File: src/rtl/sync0_ctrl_pkg.sv
// Purpose: shared state encoding and period-window helper for the SYNC0 controller.
// Latency: n/a (types and constant functions only).
// Backpressure: n/a.
package sync0_ctrl_pkg;

   // Default build: 20.48 MHz system clock and 2 kHz SYNC0 give a nominal period of 10240 cycles.
   localparam int DEF_SYS_CLK_FREQ = 20_480_000;
   localparam int DEF_SYNC0_FREQ   = 2000;
   localparam int DEF_PERIOD_TOL   = 4;
   localparam int DEF_LOCK_COUNT   = 3;
   localparam int DEF_SYNC_STAGES  = 3;

   typedef enum logic [1:0] {
      S_IDLE    = 2'd0,
      S_ACQUIRE = 2'd1,
      S_LOCKING = 2'd2,
      S_LOCKED  = 2'd3
   } sync0_state_t;

   // Inclusive bounds of the accepted edge-to-edge period, in CLK cycles.
   typedef struct packed {
      logic [15:0] lo;
      logic [15:0] hi;
   } period_win_t;

   function automatic period_win_t period_window(input int nominal, input int tol);
      period_win_t w;
      w.lo = 16'(nominal - tol);
      w.hi = 16'(nominal + tol);
      return w;
   endfunction

endpackage

File: src/rtl/sync0_edge_detect.sv
// Purpose: resynchronise the raw SYNC0 pin into CLK and emit a one-cycle rising-edge pulse.
// Latency: pulse is high SYNC_STAGES cycles after the first CLK edge that samples the pin high.
// Backpressure: none; every qualified rising edge produces exactly one pulse.
module sync0_edge_detect #(
   parameter int SYNC_STAGES = 3
) (
   input  logic CLK,
   input  logic RST,
   input  logic pin,
   output logic rise_pulse
);

   logic [SYNC_STAGES-1:0] sync_q;
   logic                   prev_q;

   // Metastability chain, history flop and registered rising-edge pulse.
   always_ff @(posedge CLK or posedge RST) begin
      if (RST) begin
         sync_q     <= '0;
         prev_q     <= 1'b0;
         rise_pulse <= 1'b0;
      end else begin
         sync_q     <= {sync_q[SYNC_STAGES-2:0], pin};
         prev_q     <= sync_q[SYNC_STAGES-1];
         rise_pulse <= sync_q[SYNC_STAGES-1] & ~prev_q;
      end
   end

endmodule

File: src/rtl/sync0_controller.sv
// Purpose: qualify SYNC0 periods, acquire/hold lock and pulse SYNC on every accepted edge.
// Latency: SYNC/SYNC0_EDGE rise SYNC_STAGES+1 cycles after the first CLK edge sampling the pin high.
// Backpressure: none; controls (ENABLE, FORCE_RESYNC) take effect on the next CLK edge.
module sync0_controller
   import sync0_ctrl_pkg::*;
#(
   parameter int SYS_CLK_FREQ = DEF_SYS_CLK_FREQ,
   parameter int SYNC0_FREQ   = DEF_SYNC0_FREQ,
   parameter int PERIOD_TOL   = DEF_PERIOD_TOL,
   parameter int LOCK_COUNT   = DEF_LOCK_COUNT,
   parameter int SYNC_STAGES  = DEF_SYNC_STAGES
) (
   input  logic        CLK,
   input  logic        RST,
   input  logic        ECAT_SYNC0,
   input  logic        ENABLE,
   input  logic        FORCE_RESYNC,
   output logic        SYNC,
   output logic        SYNC0_EDGE,
   output logic        LOCKED,
   output logic [15:0] PERIOD_MEAS,
   output logic [7:0]  ERR_CNT
);

   localparam int          SYNC0_PERIOD = SYS_CLK_FREQ / SYNC0_FREQ;
   localparam period_win_t WIN          = period_window(SYNC0_PERIOD, PERIOD_TOL);
   localparam logic [15:0] WIN_LO       = WIN.lo;
   localparam logic [15:0] WIN_HI       = WIN.hi;
   // First count past the window: the edge is overdue and lock is lost.
   localparam logic [15:0] TIMEOUT_CNT  = WIN_HI + 16'd1;
   localparam int          GCNT_W       = $clog2(LOCK_COUNT + 1);

   sync0_state_t      state, state_n;
   logic [GCNT_W-1:0] gcnt, gcnt_n;
   logic [15:0]       pcnt;
   logic              sync0_rise;
   logic              period_good;
   logic              timeout;
   logic              sync_n;
   logic              err_inc;
   logic              meas_ld;

   sync0_edge_detect #(
      .SYNC_STAGES (SYNC_STAGES)
   ) u_edge (
      .CLK        (CLK),
      .RST        (RST),
      .pin        (ECAT_SYNC0),
      .rise_pulse (sync0_rise)
   );

   // pcnt holds the length of the period that ends on the current edge.
   assign period_good = (pcnt >= WIN_LO) && (pcnt <= WIN_HI);
   // An edge landing exactly on the timeout count is judged as a bad period instead.
   assign timeout     = (pcnt == TIMEOUT_CNT) && !sync0_rise;

   // Next-state logic: ENABLE low beats FORCE_RESYNC, which beats edge/timeout handling.
   always_comb begin
      state_n = state;
      gcnt_n  = gcnt;
      sync_n  = 1'b0;
      err_inc = 1'b0;
      meas_ld = 1'b0;
      if (!ENABLE) begin
         state_n = S_IDLE;
         gcnt_n  = '0;
      end else if (FORCE_RESYNC && (state != S_IDLE)) begin
         // A coincident edge serves as the first edge of the new acquisition.
         gcnt_n  = '0;
         state_n = sync0_rise ? S_LOCKING : S_ACQUIRE;
      end else begin
         case (state)
            S_IDLE: begin
               state_n = S_ACQUIRE;
            end
            S_ACQUIRE: begin
               if (sync0_rise) begin
                  state_n = S_LOCKING;
                  gcnt_n  = '0;
               end
            end
            S_LOCKING: begin
               if (sync0_rise) begin
                  meas_ld = 1'b1;
                  if (period_good) begin
                     if ((int'(gcnt) + 1) == LOCK_COUNT) begin
                        state_n = S_LOCKED;
                        gcnt_n  = '0;
                        sync_n  = 1'b1;
                     end else begin
                        gcnt_n  = gcnt + 1'b1;
                     end
                  end else begin
                     gcnt_n  = '0;
                     err_inc = 1'b1;
                  end
               end else if (timeout) begin
                  state_n = S_ACQUIRE;
                  gcnt_n  = '0;
                  err_inc = 1'b1;
               end
            end
            S_LOCKED: begin
               if (sync0_rise) begin
                  meas_ld = 1'b1;
                  if (period_good) begin
                     sync_n  = 1'b1;
                  end else begin
                     state_n = S_LOCKING;
                     gcnt_n  = '0;
                     err_inc = 1'b1;
                  end
               end else if (timeout) begin
                  state_n = S_ACQUIRE;
                  gcnt_n  = '0;
                  err_inc = 1'b1;
               end
            end
            default: begin
               state_n = S_IDLE;
               gcnt_n  = '0;
            end
         endcase
      end
   end

   // FSM state, good-period count and the registered SYNC/LOCKED/SYNC0_EDGE outputs.
   always_ff @(posedge CLK or posedge RST) begin
      if (RST) begin
         state      <= S_IDLE;
         gcnt       <= '0;
         SYNC       <= 1'b0;
         LOCKED     <= 1'b0;
         SYNC0_EDGE <= 1'b0;
      end else begin
         state      <= state_n;
         gcnt       <= gcnt_n;
         SYNC       <= sync_n;
         LOCKED     <= (state_n == S_LOCKED);
         SYNC0_EDGE <= sync0_rise;
      end
   end

   // Edge-to-edge period counter: restarts at 1 on an edge, saturates at all-ones.
   always_ff @(posedge CLK or posedge RST) begin
      if (RST) begin
         pcnt <= 16'd0;
      end else if (sync0_rise) begin
         pcnt <= 16'd1;
      end else if (pcnt != 16'hFFFF) begin
         pcnt <= pcnt + 16'd1;
      end
   end

   // Latch the measured period on edges that close a real period (not the first after acquisition).
   always_ff @(posedge CLK or posedge RST) begin
      if (RST) begin
         PERIOD_MEAS <= 16'd0;
      end else if (meas_ld) begin
         PERIOD_MEAS <= pcnt;
      end
   end

   // Saturating count of bad periods and timeouts; only reset clears it.
   always_ff @(posedge CLK or posedge RST) begin
      if (RST) begin
         ERR_CNT <= 8'd0;
      end else if (err_inc && (ERR_CNT != 8'hFF)) begin
         ERR_CNT <= ERR_CNT + 8'd1;
      end
   end

endmodule
File: config.mk
export PLATFORM = ihp-sg13g2
export DESIGN_NAME = sync0_controller
export DESIGN_NICKNAME = d
export VERILOG_FILES = /design/src/rtl/sync0_ctrl_pkg.sv /design/src/rtl/sync0_edge_detect.sv /design/src/rtl/sync0_controller.sv
export SDC_FILE = /design/constraint.sdc
export NUM_CORES = 1
export LEC_CHECK = 0
export BUFFER_PORTS_ARGS = -buffer_cell sg13g2_buf_2
export CORE_MARGIN = 24
export CORE_UTILIZATION = 50
export CTS_CLUSTER_SIZE = 5
export DETAILED_ROUTE_END_ITERATION = 8
export GPL_TIMING_DRIVEN = 0
export PLACE_DENSITY = 0.72
export SLEW_MARGIN = 25
export SYNTH_ARGS = -nofsm -noshare
export SYNTH_HDL_FRONTEND = slang
export SYNTH_HIERARCHICAL = 1
export SYNTH_SLANG_ARGS = --single-unit
File: constraint.sdc
create_clock -name CLK -period 1.75 [get_ports CLK]
set_input_delay 0 -clock CLK [delete_from_list [all_inputs] [get_ports CLK]]
set_output_delay 0 -clock CLK [all_outputs]
set_load 0.02 [all_outputs]
File: ihp-sg13g2_excerpts/config.mk
# Excerpt of ihp-sg13g2/config.mk
# A value set with ?= is a default, which the design's own settings replace.
export DONT_USE_CELLS += \
sg13g2_lgcp_1 \
sg13g2_sighold \
sg13g2_slgcp_1 \
sg13g2_dfrbp_2
export CORE_MARGIN ?= 17.5
export PLACE_DENSITY ?= 0.65
export MIN_ROUTING_LAYER    ?= Metal2
export MAX_ROUTING_LAYER    ?= Metal5
File: ihp-sg13g2_excerpts/tech.lef
# Excerpt of ihp-sg13g2/lef/sg13g2_tech.lef
LAYER Metal1
  TYPE ROUTING ;
  DIRECTION HORIZONTAL ;
  PITCH 0.42 ;
  WIDTH 0.16 ;
END Metal1
LAYER Metal2
  TYPE ROUTING ;
  DIRECTION VERTICAL ;
  PITCH 0.48 ;
  WIDTH 0.20 ;
END Metal2
LAYER Metal3
  TYPE ROUTING ;
  DIRECTION HORIZONTAL ;
  PITCH 0.42 ;
  WIDTH 0.20 ;
END Metal3
LAYER Metal4
  TYPE ROUTING ;
  DIRECTION VERTICAL ;
  PITCH 0.48 ;
  WIDTH 0.20 ;
END Metal4
LAYER Metal5
  TYPE ROUTING ;
  DIRECTION HORIZONTAL ;
  PITCH 0.42 ;
  WIDTH 0.20 ;
END Metal5
# Excerpt of ihp-sg13g2/lef/sg13g2_stdcell.lef
SITE CoreSite
  CLASS CORE ;
  SIZE 0.48 BY 3.78 ;
END CoreSite
File: ihp-sg13g2_excerpts/setRC.tcl
# Excerpt of ihp-sg13g2/setRC.tcl
# Resistance in kohm and capacitance in pF, per um of wire. Final timing uses extracted values instead.
set_layer_rc -layer Metal2 -resistance 2.53519E-03 -capacitance 1.69121E-04
set_layer_rc -layer Metal3 -resistance 1.54329E-03 -capacitance 1.82832E-04
set_layer_rc -layer Metal4 -resistance 6.31424E-04 -capacitance 1.66454E-04
set_layer_rc -layer Metal5 -resistance 6.84051E-04 -capacitance 8.57431E-05
set_wire_rc -signal -resistance 2.07259E-03 -capacitance 1.73072E-04
set_wire_rc -clock -resistance 2.48603E-03 -capacitance 1.44812E-04
File: ihp-sg13g2_excerpts/cells.lib
/* Parts of the Liberty data used for synthesis and timing (excerpt, values as in the source). It
   holds, for a selection of cell families, the type with the most instances after synthesis of the
   first run. Some cells of the worst setup path after layout of the first run are included. Some of
   that path's arcs have their delay table, with only the index points near the path's slews and
   loads. The other tables are samples, cut to their first index points. Other cells, attributes and
   tables are omitted. */
/* ihp-sg13g2/lib/sg13g2_stdcell_typ_1p20V_25C.lib */
library (sg13g2_stdcell_typ_1p20V_25C) {
  delay_model : table_lookup;
  capacitive_load_unit (1,pf);
  leakage_power_unit : "1pW";
  time_unit : "1ns";
  voltage_unit : "1V";
  input_threshold_pct_fall : 50;
  input_threshold_pct_rise : 50;
  nom_temperature : 25;
  nom_voltage : 1.2;
  output_threshold_pct_fall : 50;
  output_threshold_pct_rise : 50;
  slew_lower_threshold_pct_fall : 20;
  slew_lower_threshold_pct_rise : 20;
  slew_upper_threshold_pct_fall : 80;
  slew_upper_threshold_pct_rise : 80;
  operating_conditions (sg13g2_stdcell_typ_1p20V_25C) {
    process : 1;
    temperature : 25;
    voltage : 1.2;
  }
  lu_table_template (TIMING_DELAY_7x7ds1) {
    variable_1 : input_net_transition;
    variable_2 : total_output_net_capacitance;
  }
  power_lut_template (passive_POWER_7x1ds1) {
    variable_1 : input_transition_time;
  }
  cell (sg13g2_a21oi_2) {
    area : 14.5152;
    pin (Y) {
      direction : "output";
      function : "!((A1*A2)+B1)";
      timing () {
        related_pin : "A1";
        timing_sense : negative_unate;
        timing_type : combinational;
        cell_rise (TIMING_DELAY_7x7ds1) {
          index_1 ("0.0966, 0.174");
          index_2 ("0.001, 0.0468");
          values ( \
            "0.0672979, 0.210893", \
            "0.0802396, 0.238021" \
          );
        }
      }
    }
    pin (A1) {
      direction : "input";
      capacitance : 0.00581304;
      rise_capacitance : 0.00575811;
      fall_capacitance : 0.00586796;
    }
    pin (A2) {
      direction : "input";
      capacitance : 0.00608028;
      rise_capacitance : 0.00617136;
      fall_capacitance : 0.0059892;
    }
    pin (B1) {
      direction : "input";
      capacitance : 0.00564011;
      rise_capacitance : 0.00578165;
      fall_capacitance : 0.00549856;
    }
  }
  cell (sg13g2_and2_2) {
    area : 10.8864;
    pin (X) {
      direction : "output";
      function : "(A*B)";
      timing () {
        related_pin : "B";
        timing_sense : positive_unate;
        timing_type : combinational;
        cell_rise (TIMING_DELAY_7x7ds1) {
          index_1 ("0.0186, 0.0966, 0.174");
          index_2 ("0.001, 0.0468");
          values ( \
            "0.0863817, 0.164218", \
            "0.119986, 0.198528", \
            "0.144608, 0.224905" \
          );
        }
      }
    }
    pin (A) {
      direction : "input";
      capacitance : 0.00253864;
      rise_capacitance : 0.00254264;
      fall_capacitance : 0.00253463;
    }
    pin (B) {
      direction : "input";
      capacitance : 0.00255322;
      rise_capacitance : 0.00261141;
      fall_capacitance : 0.00249503;
    }
  }
  cell (sg13g2_and4_1) {
    area : 14.5152;
    pin (X) {
      direction : "output";
      function : "(A*B*C*D)";
      timing () {
        related_pin : "C";
        timing_sense : positive_unate;
        timing_type : combinational;
        cell_rise (TIMING_DELAY_7x7ds1) {
          index_1 ("0.0186, 0.0966, 0.174");
          index_2 ("0.001, 0.0234");
          values ( \
            "0.135677, 0.218892", \
            "0.163985, 0.247489", \
            "0.185561, 0.270213" \
          );
        }
      }
    }
    pin (A) {
      direction : "input";
      capacitance : 0.00236977;
      rise_capacitance : 0.0023564;
      fall_capacitance : 0.00238314;
    }
    pin (B) {
      direction : "input";
      capacitance : 0.00249579;
      rise_capacitance : 0.00253026;
      fall_capacitance : 0.00246131;
    }
    pin (C) {
      direction : "input";
      capacitance : 0.00249119;
      rise_capacitance : 0.00253497;
      fall_capacitance : 0.00244741;
    }
    pin (D) {
      direction : "input";
      capacitance : 0.00249915;
      rise_capacitance : 0.00255237;
      fall_capacitance : 0.00244592;
    }
  }
  cell (sg13g2_buf_4) {
    area : 14.5152;
    pin (X) {
      direction : "output";
      function : "A";
      timing () {
        related_pin : "A";
        timing_sense : positive_unate;
        timing_type : combinational;
        cell_fall (TIMING_DELAY_7x7ds1) {
          index_1 ("0.0186, 0.0966");
          index_2 ("0.001, 0.0936");
          values ( \
            "0.0624446, 0.126646", \
            "0.0998451, 0.165055" \
          );
        }
      }
    }
    pin (A) {
      direction : "input";
      capacitance : 0.00370215;
      rise_capacitance : 0.0038592;
      fall_capacitance : 0.00354511;
    }
  }
  cell (sg13g2_dfrbpq_1) {
    area : 48.9888;
    cell_leakage_power : 510.516;
    pin (Q) {
      direction : "output";
      function : "IQ";
      timing () {
        related_pin : "CLK";
        timing_sense : non_unate;
        timing_type : rising_edge;
        cell_rise (TIMING_DELAY_7x7ds1) {
          index_1 ("0.0186, 0.0966, 0.174");
          index_2 ("0.0234, 0.039");
          values ( \
            "0.221556, 0.264872", \
            "0.259702, 0.303134", \
            "0.28525, 0.328671" \
          );
        }
      }
    }
    pin (CLK) {
      direction : "input";
      capacitance : 0.00276968;
      rise_capacitance : 0.00296935;
      fall_capacitance : 0.00253673;
      internal_power () {
        rise_power (passive_POWER_7x1ds1) {
          index_1 ("0.0186, 0.0966");
          values ( \
            "0.0110468, 0.0106605" \
          );
        }
      }
    }
    pin (D) {
      direction : "input";
      capacitance : 0.00141962;
      rise_capacitance : 0.00140953;
      fall_capacitance : 0.00142972;
    }
    pin (RESET_B) {
      direction : "input";
      capacitance : 0.00508666;
      rise_capacitance : 0.00509659;
      fall_capacitance : 0.00507838;
    }
    ff (IQ,IQN) {
      clear : "RESET_B'";
      clocked_on : "CLK";
      next_state : "D";
    }
  }
  cell (sg13g2_mux2_1) {
    area : 18.144;
    cell_leakage_power : 246.339;
    pin (X) {
      direction : "output";
      function : "(!S*A0)+(S*A1)";
    }
    pin (A0) {
      direction : "input";
      capacitance : 0.00278055;
      rise_capacitance : 0.00282301;
      fall_capacitance : 0.00273808;
    }
    pin (A1) {
      direction : "input";
      capacitance : 0.00288461;
      rise_capacitance : 0.0029269;
      fall_capacitance : 0.00284232;
    }
    pin (S) {
      direction : "input";
      capacitance : 0.00505031;
      rise_capacitance : 0.00509659;
      fall_capacitance : 0.00500403;
    }
  }
  cell (sg13g2_nand2_1) {
    area : 7.2576;
    cell_leakage_power : 81.2456;
    pin (Y) {
      direction : "output";
      function : "!(A*B)";
    }
    pin (A) {
      direction : "input";
      capacitance : 0.00288593;
      rise_capacitance : 0.00292764;
      fall_capacitance : 0.00284422;
    }
    pin (B) {
      direction : "input";
      capacitance : 0.00297812;
      rise_capacitance : 0.00309603;
      fall_capacitance : 0.0028602;
    }
  }
  cell (sg13g2_nand4_1) {
    area : 10.8864;
    pin (Y) {
      direction : "output";
      function : "!(A*B*C*D)";
      timing () {
        related_pin : "C";
        timing_sense : negative_unate;
        timing_type : combinational;
        cell_fall (TIMING_DELAY_7x7ds1) {
          index_1 ("0.0966, 0.174");
          index_2 ("0.001, 0.0234");
          values ( \
            "0.10484, 0.287102", \
            "0.122763, 0.31317" \
          );
        }
      }
    }
    pin (A) {
      direction : "input";
      capacitance : 0.00287103;
      rise_capacitance : 0.00290247;
      fall_capacitance : 0.00283958;
    }
    pin (B) {
      direction : "input";
      capacitance : 0.00301034;
      rise_capacitance : 0.00310698;
      fall_capacitance : 0.00291369;
    }
    pin (C) {
      direction : "input";
      capacitance : 0.00302907;
      rise_capacitance : 0.00313842;
      fall_capacitance : 0.00291972;
    }
    pin (D) {
      direction : "input";
      capacitance : 0.00299934;
      rise_capacitance : 0.00312127;
      fall_capacitance : 0.00287742;
    }
  }
  cell (sg13g2_nor2_1) {
    area : 7.2576;
    cell_leakage_power : 82.9235;
    pin (Y) {
      direction : "output";
      function : "!(A+B)";
    }
    pin (A) {
      direction : "input";
      capacitance : 0.00304068;
      rise_capacitance : 0.00301218;
      fall_capacitance : 0.00306918;
    }
    pin (B) {
      direction : "input";
      capacitance : 0.00291906;
      rise_capacitance : 0.00299277;
      fall_capacitance : 0.00284534;
    }
  }
  cell (sg13g2_nor3_2) {
    area : 16.3296;
    pin (Y) {
      direction : "output";
      function : "!(A+B+C)";
      timing () {
        related_pin : "C";
        timing_sense : negative_unate;
        timing_type : combinational;
        cell_rise (TIMING_DELAY_7x7ds1) {
          index_1 ("0.0186, 0.0966");
          index_2 ("0.001, 0.0468, 0.078");
          values ( \
            "0.0462979, 0.253526, 0.390759", \
            "0.0695274, 0.282839, 0.420789" \
          );
        }
      }
    }
    pin (A) {
      direction : "input";
      capacitance : 0.00575969;
      rise_capacitance : 0.00569391;
      fall_capacitance : 0.00582547;
    }
    pin (B) {
      direction : "input";
      capacitance : 0.0057518;
      rise_capacitance : 0.00575015;
      fall_capacitance : 0.00575344;
    }
    pin (C) {
      direction : "input";
      capacitance : 0.00557185;
      rise_capacitance : 0.00574315;
      fall_capacitance : 0.00540054;
    }
  }
  cell (sg13g2_o21ai_1) {
    area : 9.072;
    cell_leakage_power : 126.64;
    pin (Y) {
      direction : "output";
      function : "!((A1+A2)*B1)";
    }
    pin (A1) {
      direction : "input";
      capacitance : 0.00337155;
      rise_capacitance : 0.00346418;
      fall_capacitance : 0.00327892;
    }
    pin (A2) {
      direction : "input";
      capacitance : 0.0033406;
      rise_capacitance : 0.00352754;
      fall_capacitance : 0.00315366;
    }
    pin (B1) {
      direction : "input";
      capacitance : 0.00320963;
      rise_capacitance : 0.00329962;
      fall_capacitance : 0.00311964;
    }
  }
}
# Yosys cells after proc, flatten, opt, wreduce, memory -nomap -nowiden

Index checks and enable logic that the tools add are counted.
Widths: inputs -> output; s select.

Flip-flop bits (word level): 52
Input port bits: 5
Output and inout port bits: 27
Word-level logic and storage cells: 81

$add $sub $neg: 4
Order comparisons: 2
Equal/unequal tests: 11
Muxes and demuxes: 41
Bitwise operators: 2
Reductions and logical operators: 10

Operators with widths:

| kind                  | count |
|---|---|
| $mux 2                | 19 |
| $mux 16               | 2 |
| $mux 1                | 17 |
| $add 16x1->16 const B | 1 |
| $eq 16x14->1 const B  | 1 |
| $ge 16x14->1 const B  | 1 |
| $le 16x14->1 const B  | 1 |
| $ne 16x16->1 const B  | 1 |
| $add 8x1->8 const B   | 1 |
| $ne 8x8->1 const B    | 1 |
| $pmux 2 s4            | 1 |
| $eq 2x2->1 const B    | 3 |
| $pmux 2 s3            | 1 |
| $ne 5x1->1 const B    | 1 |
| $ne 5x5->1 const B    | 1 |
| $logic_and 1x1->1     | 4 |
| $ne 4x3->1 const B    | 1 |
| $reduce_bool 2->1     | 2 |
| $add 2x1->3 const B   | 1 |
| $eq 3x2->1 const B    | 1 |
| $reduce_and 3->1      | 1 |
| $add 2x1->2 const B   | 1 |
| $eq 2x1->1 const B    | 1 |
| $logic_not 2->1       | 1 |
| other kinds (5)       | 5 |

# Logic depth before layout (Yosys ltp)

Gate-level depths: netlist of the first run.

Word-level depth: 9
Gate-level depth with buffers: 7
Mapped depth without buffers: 6

# Hierarchy

The synthesis of the first run kept the hierarchy.

By module, submodules not included:

| module            | instances | cells an instance | area each (um^2) | sequential area each (um^2) |
|---|---|---|---|---|
| sync0_controller  | 1         | 219               | 4,114.9          | 2,302.5 |
| sync0_edge_detect | 1         | 7                 | 263.1            | 244.9 |

# Worst setup path before layout of the first run

No wires, ideal clock.

Path kind: flip-flop to flip-flop
From: register pcnt[1]
To: register pcnt[1]
Library setup time: 127 ps
Arrival time: 1,292 ps
Required time: 1,623 ps
Path slack: 331 ps
Cell stages (with the launch flop): 8
Buffers on the path: 1
Clock period less this slack: 1,419 ps
Cells stage by stage: dfrbpq_1 -> nand4_1 -> nor3_2 -> and4_1 -> and2_2 -> nand3_1 -> buf_4 -> a21oi_2

Longest elaborated chain between the ends: 3
Elaborated cells on any way between the ends: 5
Those cells by class: 1 x add/sub; 1 x eq/ne; 2 x mux; 1 x reduce/logical

RTL lines:

| what                     | RTL line                | source |
|---|---|---|
| start: declaration       | sync0_controller.sv:35  | `logic [15:0] pcnt;` |
| start signal: assignment | sync0_controller.sv:151 | `pcnt <= pcnt + 16'd1;` |
| $add 16x1->16            | sync0_controller.sv:151 |  |
| $mux 16                  | sync0_controller.sv:150 | `end else if (pcnt != 16'hFFFF) begin` |
| $mux 16                  | sync0_controller.sv:148 | `end else if (sync0_rise) begin` |

Several ways; a longest one is shown, not always the timed one. The select of a mux whose other input is x is not followed.
A chain may end at the register's enable or synchronous reset.

# Final worst setup path of the first run

From: register pcnt[2]
To: register pcnt[5]

Same word-level chain as after synthesis.

# Cells and area after synthesis of the first run, for the excerpt's cell types

Instances and area:

| library cell                  | count | total area (um^2) |
|---|---|---|
| dfrbpq_1                      | 52    | 2,547.4 |
| nand2_1                       | 18    | 130.6 |
| mux2_1                        | 17    | 308.4 |
| nor2_1                        | 16    | 116.1 |
| o21ai_1                       | 12    | 108.9 |
| a21oi_2                       | 9     | 130.6 |
| nand4_1                       | 6     | 65.3 |
| and4_1                        | 2     | 29.0 |
| nor3_2                        | 1     | 16.3 |
| buf_4                         | 1     | 14.5 |
| and2_2                        | 1     | 10.9 |
| types not in the excerpt (18) | 91    | 899.8 |
| all cells                     | 226   | 4,378.0 |

# Cell delays on the worst setup path of the routed design of the first run

Loads are pin plus wire capacitance. Wire resistance can move a delay away from a plain table lookup.

Path kind: flip-flop to flip-flop
Clock arrival at the launching flip-flop: 0.2328 ns

Arc by arc:

| library cell | arc      | edges        | wire delay to the input (ns) | input transition (ns) | load capacitance (pF) | arc delay (ns) |
|---|---|---|---|---|---|---|
| dfrbpq_1     | CLK -> Q | rise -> rise | 0.0000                       | 0.0480                | 0.0312                | 0.2574 |
| nand4_1      | C -> Y   | rise -> fall | 0.0003                       | 0.1320                | 0.0041                | 0.1386 |
| buf_2        | A -> X   | fall -> fall | 0.0000                       | 0.1000                | 0.0163                | 0.1193 |
| nor3_2       | C -> Y   | fall -> rise | 0.0001                       | 0.0388                | 0.0216                | 0.1459 |
| and4_1       | C -> X   | rise -> rise | 0.0004                       | 0.1724                | 0.0089                | 0.2150 |
| and2_2       | B -> X   | rise -> rise | 0.0001                       | 0.0608                | 0.0167                | 0.1313 |
| nand3_1      | C -> Y   | rise -> fall | 0.0000                       | 0.0520                | 0.0052                | 0.0941 |
| buf_4        | A -> X   | fall -> fall | 0.0000                       | 0.0780                | 0.0227                | 0.1060 |
| buf_4        | A -> X   | fall -> fall | 0.0003                       | 0.0328                | 0.0233                | 0.0845 |
| buf_2        | A -> X   | fall -> fall | 0.0002                       | 0.0319                | 0.0594                | 0.1427 |
| a21oi_2      | A1 -> Y  | fall -> rise | 0.0007                       | 0.0996                | 0.0036                | 0.0758 |

Arrival time: 1.7458 ns
Required time: 1.8590 ns
Path slack: 0.1131 ns

==> results of run 1 <==
repair_timing:
action / in CTS / in global routing
pin swaps: 1 / 1
setup buffers: 2 / 4
hold buffers: 3 / 0
gates resized for setup: 1 / 1
endpoints found under the setup margin: 8 / 8
endpoints found under the hold margin: 4 / 0
state kept, by name, summed over array words and instances (netlist names), 2 cells and up:
| signal | flops |
|---|---|
| ERR_CNT | 8 |
| u_edge/sync_q | 3 |
| state | 2 |
| pcnt | 16 |
| gcnt | 2 |
| PERIOD_MEAS | 16 |
cell families (layout without fill, tap and decap cells):
| group | Yosys count | after routing | share of synthesized area |
|---|---|---|---|
| AOI/OAI and AO/OA | 40 | 40 | 0.102 |
| xor gates and xnor gates | 13 | 13 | 0.0431 |
| buffers and inverters | 17 | 84 | 0.0253 |
| DFF | 52 | 52 | 0.582 |
| muxes | 17 | 17 | 0.0705 |
| and+or+nand+nor | 87 | 87 | 0.177 |
metrics by stage:
stage / utilization / setup slack (ns) / power, mW / cells / setup TNS [ns]
3_3_place_gp: 0.552 / 0.0902 / 1.97 / 257 / 0
2_1_floorplan: - / 0.331 / 1.91 / 226 / 0
6_report: 0.594 / 0.113 / 2.41 / 293 / 0
3_5_place_dp: 0.564 / -0.0915 / 1.98 / 271 / -0.696
4_1_cts: 0.590 / 0.0731 / 2.42 / 289 / 0
5_1_grt: 0.594 / -0.0140 / 2.50 / 293 / -0.0482
path summary, 6_finish.rpt:
path	start	to	slack [ns]	cells after the start
min in group asynchronous	RST	state[1]	0.38	3
setup / recovery	pcnt[2]	pcnt[5]	0.11	10
max in group asynchronous	RST	PERIOD_MEAS[14]	0.67	6
hold / removal	FORCE_RESYNC	state[0]	0.06	4
hold reg to reg	u_edge/sync_q[1]	u_edge/sync_q[2]	0.20	0
setup reg to reg	pcnt[2]	pcnt[5]	0.11	10
synth_stat cells:
library cell	instances	area share
nor4_1	2	0.0050
mux2_1	17	0.070
buf_1	5	0.0083
or3_1	1	0.0029
a21o_1	5	0.015
a221oi_1	2	0.0066
and2_1	6	0.012
nor2_1	16	0.027
a21oi_2	9	0.030
inv_1	11	0.014
xor2_1	4	0.013
o21ai_1	12	0.025
nand4_1	6	0.015
nor3_2	1	0.0037
nor2b_1	7	0.015
buf_4	1	0.0033
dfrbpq_1	52	0.58
and4_1	2	0.0066
or2_1	4	0.0083
nand2b_1	4	0.0083
nor3_1	8	0.017
and3_1	2	0.0058
a22oi_1	3	0.0074
nand3_1	8	0.017
xnor2_1	9	0.030
a21oi_1	9	0.019
nand2_1	18	0.030
and2_2	1	0.0025
nor2b_2	1	0.0029
worst max-delay path: stages (launching register included):
cell	delay (ns)
dfrbpq_1	0.26
nand4_1	0.14
buf_2	0.12
nor3_2	0.15
and4_1	0.22
and2_2	0.13
nand3_1	0.09
buf_4	0.11
buf_4	0.08
buf_2	0.14
a21oi_2	0.08
power breakdown:
part	switching, mW	internal (mW)
Sequential	0.0567	1.70
Clock	0.254	0.196
Combinational	0.108	0.0966
Total	0.419	1.99
cells in the final DEF, fill, tap and decap left out, types with 3 or more instances in the layout:
master	netlist	routed
inv_1	11	15
buf_4	1	11
nand3_1	8	8
nand4_1	6	6
dfrbpq_1	52	51
and2_1	6	6
a21oi_1	9	9
nor2_1	16	16
a21o_1	5	5
nor2b_1	7	7
buf_1	5	22
mux2_1	17	17
xnor2_1	9	9
buf_2	0	33
o21ai_1	12	12
or2_1	4	4
a22oi_1	3	3
a21oi_2	9	9
xor2_1	4	4
nand2b_1	4	4
dlygate4sd3_1	0	3
nor3_1	8	8
nand2_1	18	18
final cells by class:
| cell class | instances | share of cell area |
|---|---|---|
| clock buffer | 9 | 0.0260 |
| timing repair buffer | 54 | 0.0969 |
| inverter | 11 | 0.0119 |
| clock inverter | 4 | 0.00434 |
| buffer | 6 | 0.0101 |
| multi-input combinational | 157 | 0.343 |
| sequential | 52 | 0.508 |
metal layers:
layer	vias to the layer above	global-route usage	wire, um
Metal2	816	0.135	3720
Metal1	957	-	-
Metal4	0	0	189
Metal3	29	0.0816	3270
Metal5	-	0	0
==> flow_summary.yaml, run 1 <==
run_status:
  status: "completed"
sta:
  drv_fanout: 0
  min_period_ns: 1.64
  worst_slew_margin_rel: 0.808
  max_freq_mhz: 611
  post-route-period-util: 0.935
  hold_ws_ns: 0.0554
  setup-violations-final: 0
  skew_ns: 0.00424
  drv_slew: 0
  worstMarginPinSlew_ns: 0.482
  final-hold-violation-count: 0
synthesis:
  syn_nets: 231
  synth_cell_types: 29
  ys_seq_area_frac: 0.582
  syn_area_per_cell_um2: 19.4
  ys_ff_latch: 52
  ys_warn_count: 4
  synth.cell_area_mm2: 0.00438
  synth_cells: 226
worst_setup_path:
  arrival_ns: 1.75
  crit_required_ns: 1.86
  critical_path_class: "register to register"
  critPathMaxFanout: 8
  crit_path_end_kind: "register"
  cp-start-kind: "register"
clock_tree:
  htree_levels: 3
  numCtsBuffers: 9
  ctsRootBufferMaster: "buf_4"
  cts_tree: "built"
  path_clk_slew_ns: 0.05
  clock_latency_ns: 0.24
  clock_tree.buffer_depth: 2
  cts.sinks: 52
finish:
  drive_above_1_share: 0.195
  area_growth_pct: 14.6
  antennaDiodeCount: 0
  fin_area_mm2: 0.00502
  nets: 296
  regArea_mm2: 0.00255
  fillers: 437
  multi_input_comb_area_mm2: 0.00172
pwr:
  power.density_mw_per_mm2: 480
  ir_worst_vdd_mv: 2.87
  p_leak_nw: 240
floorplanning:
  tap_cells: 0
  core_area_mm2: 0.00845
  die_x_um: 142
  rows: 24
  die-height_um: 142
  initial_core_util: 0.518
  ios: 32
  dieArea_mm2: 0.0200
global_routing:
  grt_use_total: 0.0526
  grt_overflow: 0
  antenna_found_initial: 0
  grt_pass1_vias: 1772
  grt_pass1_wl_mm: 11.5
  grt_start_max_net_pins: 9
detailed_routing:
  wire_per_inst_um: 24.5
  drcViolationCount: 0
  viasPerCell: 6.15
  drtPass1Iterations: 4
  drt_wl_total_mm: 7.18
  vias: 1802
  initialDrtViolationCount: 121
  ant_nets: 0
placement:
  postPlaceCellArea_mm2: 0.00476
  portBuffers: 31
  dp_hpwl_mm: 5.41
  place.gp.congestion: 0.496
worst_hold_path:
  hold_path.class: "input pin to register"
flow_run:
  maxCapViolCount: 0
(Power assumes the default switching activity.)
==> inputs of run 2 (changes only) <==
Settings changed: CTS_BUF_LIST from default to sg13g2_buf_16.
==> flow_summary.yaml, run 2 (same netlist as run 1, synthesis figures left out) <==
global_routing:
  grtUsagemetal2: 0.131
  use_metal4: 0
  grt_overflow: 0
  metal3_usage: 0.0843
  grt_use_total: 0.0526
  antenna_found_initial: 0
  grt.busiest_layer: "Metal2"
  grt_start_max_net_pins: 9
  grt_pass1_wl_mm: 11.5
  grt_pass1_vias: 1759
sta:
  drv_slew: 0
  worst_slew_margin_rel: 0.812
  tns_ns: 0
  final-hold-violation-count: 0
  setup-violations-final: 0
  post-route-period-util: 0.955
  skew_ns: 0.00253
  max_freq_mhz: 599
  worstMarginPinSlew_ns: 0.471
  min_period_ns: 1.67
  drv_fanout: 0
detailed_routing:
  drt_wl_total_mm: 7.24
  drtPass1Iterations: 4
  ant_nets: 0
  viasPerCell: 6.09
  vias: 1784
  wire_per_inst_um: 24.7
  drcViolationCount: 0
  initialDrtViolationCount: 138
placement:
  portBuffers: 31
  place.gp.congestion: 0.496
  postPlaceCellArea_mm2: 0.00476
  dp_hpwl_mm: 5.41
worst_setup_path:
  path_delay_family: "simple AND/OR/NAND/NOR gates"
  cp-start-kind: "register"
  reg2reg_slack_ns: 0.08
  cp_slowest_cell: "dfrbpq_1"
  arrival_ns: 1.70
  critical_path_class: "register to register"
  critPathBufInv: 3
  r2r_start: "pcnt[0]"
  timing.rr.end: "pcnt[5]"
  crit_path_end_kind: "register"
  critPathMostFrequentCell: "buf_2"
  rr_worst_depth: 9
  max_stage_delay_ns: 0.26
  crit_required_ns: 1.78
  crit_path_cell_trace: "nand4_1 -> buf_2 -> nor3_2 -> and4_1 -> and2_2 -> nand3_1 -> buf_4 -> buf_2 -> a21oi_2"
  critPathMaxFanout: 8
clock_tree:
  cts.sinks: 52
  path_clk_slew_ns: 0.02
  numCtsBuffers: 9
  htree_levels: 3
  clock_latency_ns: 0.16
  ctsRootBufferMaster: "buf_16"
  cts_tree: "built"
  clock_tree.buffer_depth: 2
pwr:
  p_leak_nw: 233
  ir_worst_vdd_mv: 6.33
  power.density_mw_per_mm2: 581
floorplanning:
  core_area_mm2: 0.00845
  dieArea_mm2: 0.0200
  die_x_um: 142
  ios: 32
  rows: 24
  tap_cells: 0
  die-height_um: 142
  initial_core_util: 0.518
finish:
  area_growth_pct: 20.3
  final_cell_mix: "52 x dfrbpq_1, 33 x buf_2, 25 x buf_1, 18 x nand2_1, 17 x mux2_1"
  drive_above_1_share: 0.188
  reg_top3: "PERIOD_MEAS: 16 flops, pcnt: 16 flops, ERR_CNT: 8 flops"
  antennaDiodeCount: 0
  fin_area_mm2: 0.00527
  final_common_cell: "dfrbpq_1"
  nets: 296
flow_run:
  maxCapViolCount: 0
worst_hold_path:
  min_to: "state[1]"
  hold_depth: 2
  hold_path.class: "input pin to register"
  min-delay-start: "ENABLE"
run_status:
  status: "completed"
-- run 2: worst max path at each step --
stage / cells past startpoint / to / slack (ns) / from
final: 9 / pcnt[5] / 0.08 / pcnt[0]
after global routing: 9 / pcnt[5] / -0.02 / pcnt[0]
after CTS: 9 / pcnt[5] / 0.006 / pcnt[0]
after detailed placement: 8 / pcnt[5] / -0.09 / pcnt[1]
after global placement: 7 / pcnt[5] / 0.09 / pcnt[1]
after floorplan: 7 / pcnt[1] / 0.33 / pcnt[1]
-- run 2: power breakdown --
group	total, mW	switching, mW	internal (mW)
Combinational	0.203	0.109	0.0942
Clock	1.10	0.342	0.754
Sequential	1.76	0.0563	1.71
Total	3.06	0.507	2.55
-- run 2: metal layers --
layer,vias to the layer above,wire length [um]
Metal1,958,-
Metal3,33,3310
Metal4,0,192
Metal2,793,3740
Metal5,-,0
-- run 2: repair_timing --
| item | 4_1_cts | 5_1_grt |
|---|---|---|
| hold buffers | 1 | 0 |
| setup buffers | 1 | 7 |
| endpoints found under the hold margin | 1 | 0 |
| pin swaps | 1 | 1 |
| endpoints found under the setup margin | 8 | 8 |
| resized for setup | 1 | 0 |
-- run 2: final cells by class --
cell class / instances / area (um2)
fill: 417 / 3180
multi-input combinational: 157 / 1720
inverter: 11 / 59.9
clock inverter: 4 / 21.8
clock buffer: 9 / 408
timing repair buffer: 54 / 461
buffer: 6 / 50.8
sequential: 52 / 2550
-- run 2: worst register-to-register path: cells and delay by family (launching register included) --
| family | cells | stage delay (ns) |
|---|---|---|
| DFF | 1 | 0.26 |
| buffers and inverters | 3 | 0.41 |
| AOI/OAI and AO/OA | 1 | 0.08 |
| and+or+nand+nor | 5 | 0.80 |
-- run 2: through the flow --
step	power (mW)	utilization	instances	worst slack (ns)	hold WS [ns]
after global placement	1.97	0.552	257	0.0902	0.0910
after global routing	3.16	0.624	293	-0.0189	0.0326
final	3.06	0.624	293	0.0793	0.0357
after CTS	3.08	0.618	286	0.00621	0.0284
after detailed placement	1.98	0.564	271	-0.0915	0.0918
after floorplan	1.91	-	226	0.331	0.0322
==> inputs of run 3 (changes only) <==
Settings changed: PLACE_DENSITY 0.72 to 0.73.
==> flow_summary.yaml, run 3 (same netlist as run 1, synthesis figures left out) <==
clock_tree:
  clock_tree.buffer_depth: 2
  ctsRootBufferMaster: "buf_16"
  htree_levels: 3
  cts_tree: "built"
  clock_latency_ns: 0.16
  path_clk_slew_ns: 0.02
  cts.sinks: 52
  numCtsBuffers: 9
worst_setup_path:
  reg2reg_slack_ns: 0.11
  arrival_ns: 1.67
  critPathMaxFanout: 8
  critical_path_class: "register to register"
  crit_path_end_kind: "register"
  crit_required_ns: 1.78
  cp-start-kind: "register"
detailed_routing:
  vias: 1725
  ant_nets: 0
  drtPass1Iterations: 4
  viasPerCell: 6.01
  drt_wl_total_mm: 6.97
  drcViolationCount: 0
  initialDrtViolationCount: 128
  wire_per_inst_um: 24.3
floorplanning:
  die-height_um: 142
  initial_core_util: 0.518
  tap_cells: 0
  rows: 24
  die_x_um: 142
  ios: 32
  dieArea_mm2: 0.0200
  core_area_mm2: 0.00845
sta:
  min_period_ns: 1.64
  drv_slew: 0
  drv_fanout: 0
  worst_slew_margin_rel: 0.830
  max_freq_mhz: 611
  tns_ns: 0
  final-hold-violation-count: 0
  hold_ws_ns: 0.0366
  worstMarginPinSlew_ns: 0.425
  post-route-period-util: 0.934
  skew_ns: 0.00295
  setup-violations-final: 0
pwr:
  power.density_mw_per_mm2: 585
  p_leak_nw: 233
  ir_worst_vdd_mv: 4.94
  fin_total_pwr_mw: 3.06
finish:
  final_common_cell: "dfrbpq_1"
  nets: 290
  drive_above_1_share: 0.188
  final_cell_mix: "52 x dfrbpq_1, 31 x buf_2, 20 x buf_1, 18 x nand2_1, 17 x mux2_1"
  reg_top3: "PERIOD_MEAS: 16 flops, pcnt: 16 flops, ERR_CNT: 8 flops"
  area_growth_pct: 19.4
  antennaDiodeCount: 0
global_routing:
  grt_pass1_wl_mm: 11.2
  grt_overflow: 0
  grt_use_total: 0.0508
  grt_pass1_vias: 1825
  grt_start_max_net_pins: 9
  antenna_found_initial: 0
worst_hold_path:
  hold_path.class: "input pin to register"
placement:
  portBuffers: 31
  dp_hpwl_mm: 5.39
  place.gp.congestion: 0.514
flow_run:
  maxCapViolCount: 0
run_status:
  status: "completed"
## run 3: metal layers
metal,global-route usage,wire length (um),up-vias
Metal1,-,-,947
Metal2,0.124,3580,755
Metal3,0.0838,3170,23
Metal4,0,222,0
Metal5,0,0,-
## run 3: final timing paths
kind / from / end / depth (start not counted)
hold / removal: ENABLE / state[1] / 2
setup reg to reg: pcnt[1] / pcnt[7] / 9
min in group asynchronous: RST / state[1] / 2
setup / recovery: pcnt[1] / pcnt[7] / 9
hold reg to reg: u_edge/sync_q[1] / u_edge/sync_q[2] / 0
max in group asynchronous: RST / ERR_CNT[1] / 5
## run 3: critical path, cell delays in order, from the launching register on
cell and delay, ns:
dfrbpq_1 0.25, nand4_1 0.21, nor3_2 0.13, and4_1 0.20, and2_2 0.13, nand3_1 0.10
buf_4 0.11, buf_4 0.09, buf_1 0.19, a21oi_2 0.09
## run 3: what timing repair did
item / CTS / global route
hold endpoints to repair: 1 / 0
setup endpoints to repair: 8 / 8
gates cloned: 0 / 0
setup buffers: 2 / 1
resized for setup: 0 / 0
pin swaps: 2 / 0
hold buffers: 1 / 0
## run 3: per-stage QoR
stage          area [um2]  instances  setup slack, ns  utilization
5_1_grt              5230        287         -0.00259        0.619
2_1_floorplan        4380        226            0.331            -
6_report             5230        287            0.115        0.619
4_1_cts              5210        286           0.0849        0.617
3_5_place_dp         4750        270           -0.125        0.563
3_3_place_gp         4660        257           0.0902        0.552
## run 3: final cells by class
class	count	area [um2]
fillers	431	3220
flip-flops and latches	52	2550
multi-input cells	157	1720
repair buffers	48	421
clock buffers	9	408
inverters	11	59.9
plain buffers	6	50.8
clock inverters	4	21.8
## run 3: report_power, final
part           internal [mW]  switching, mW
Sequential              1.71         0.0544
Clock                  0.754          0.338
Combinational         0.0936          0.110
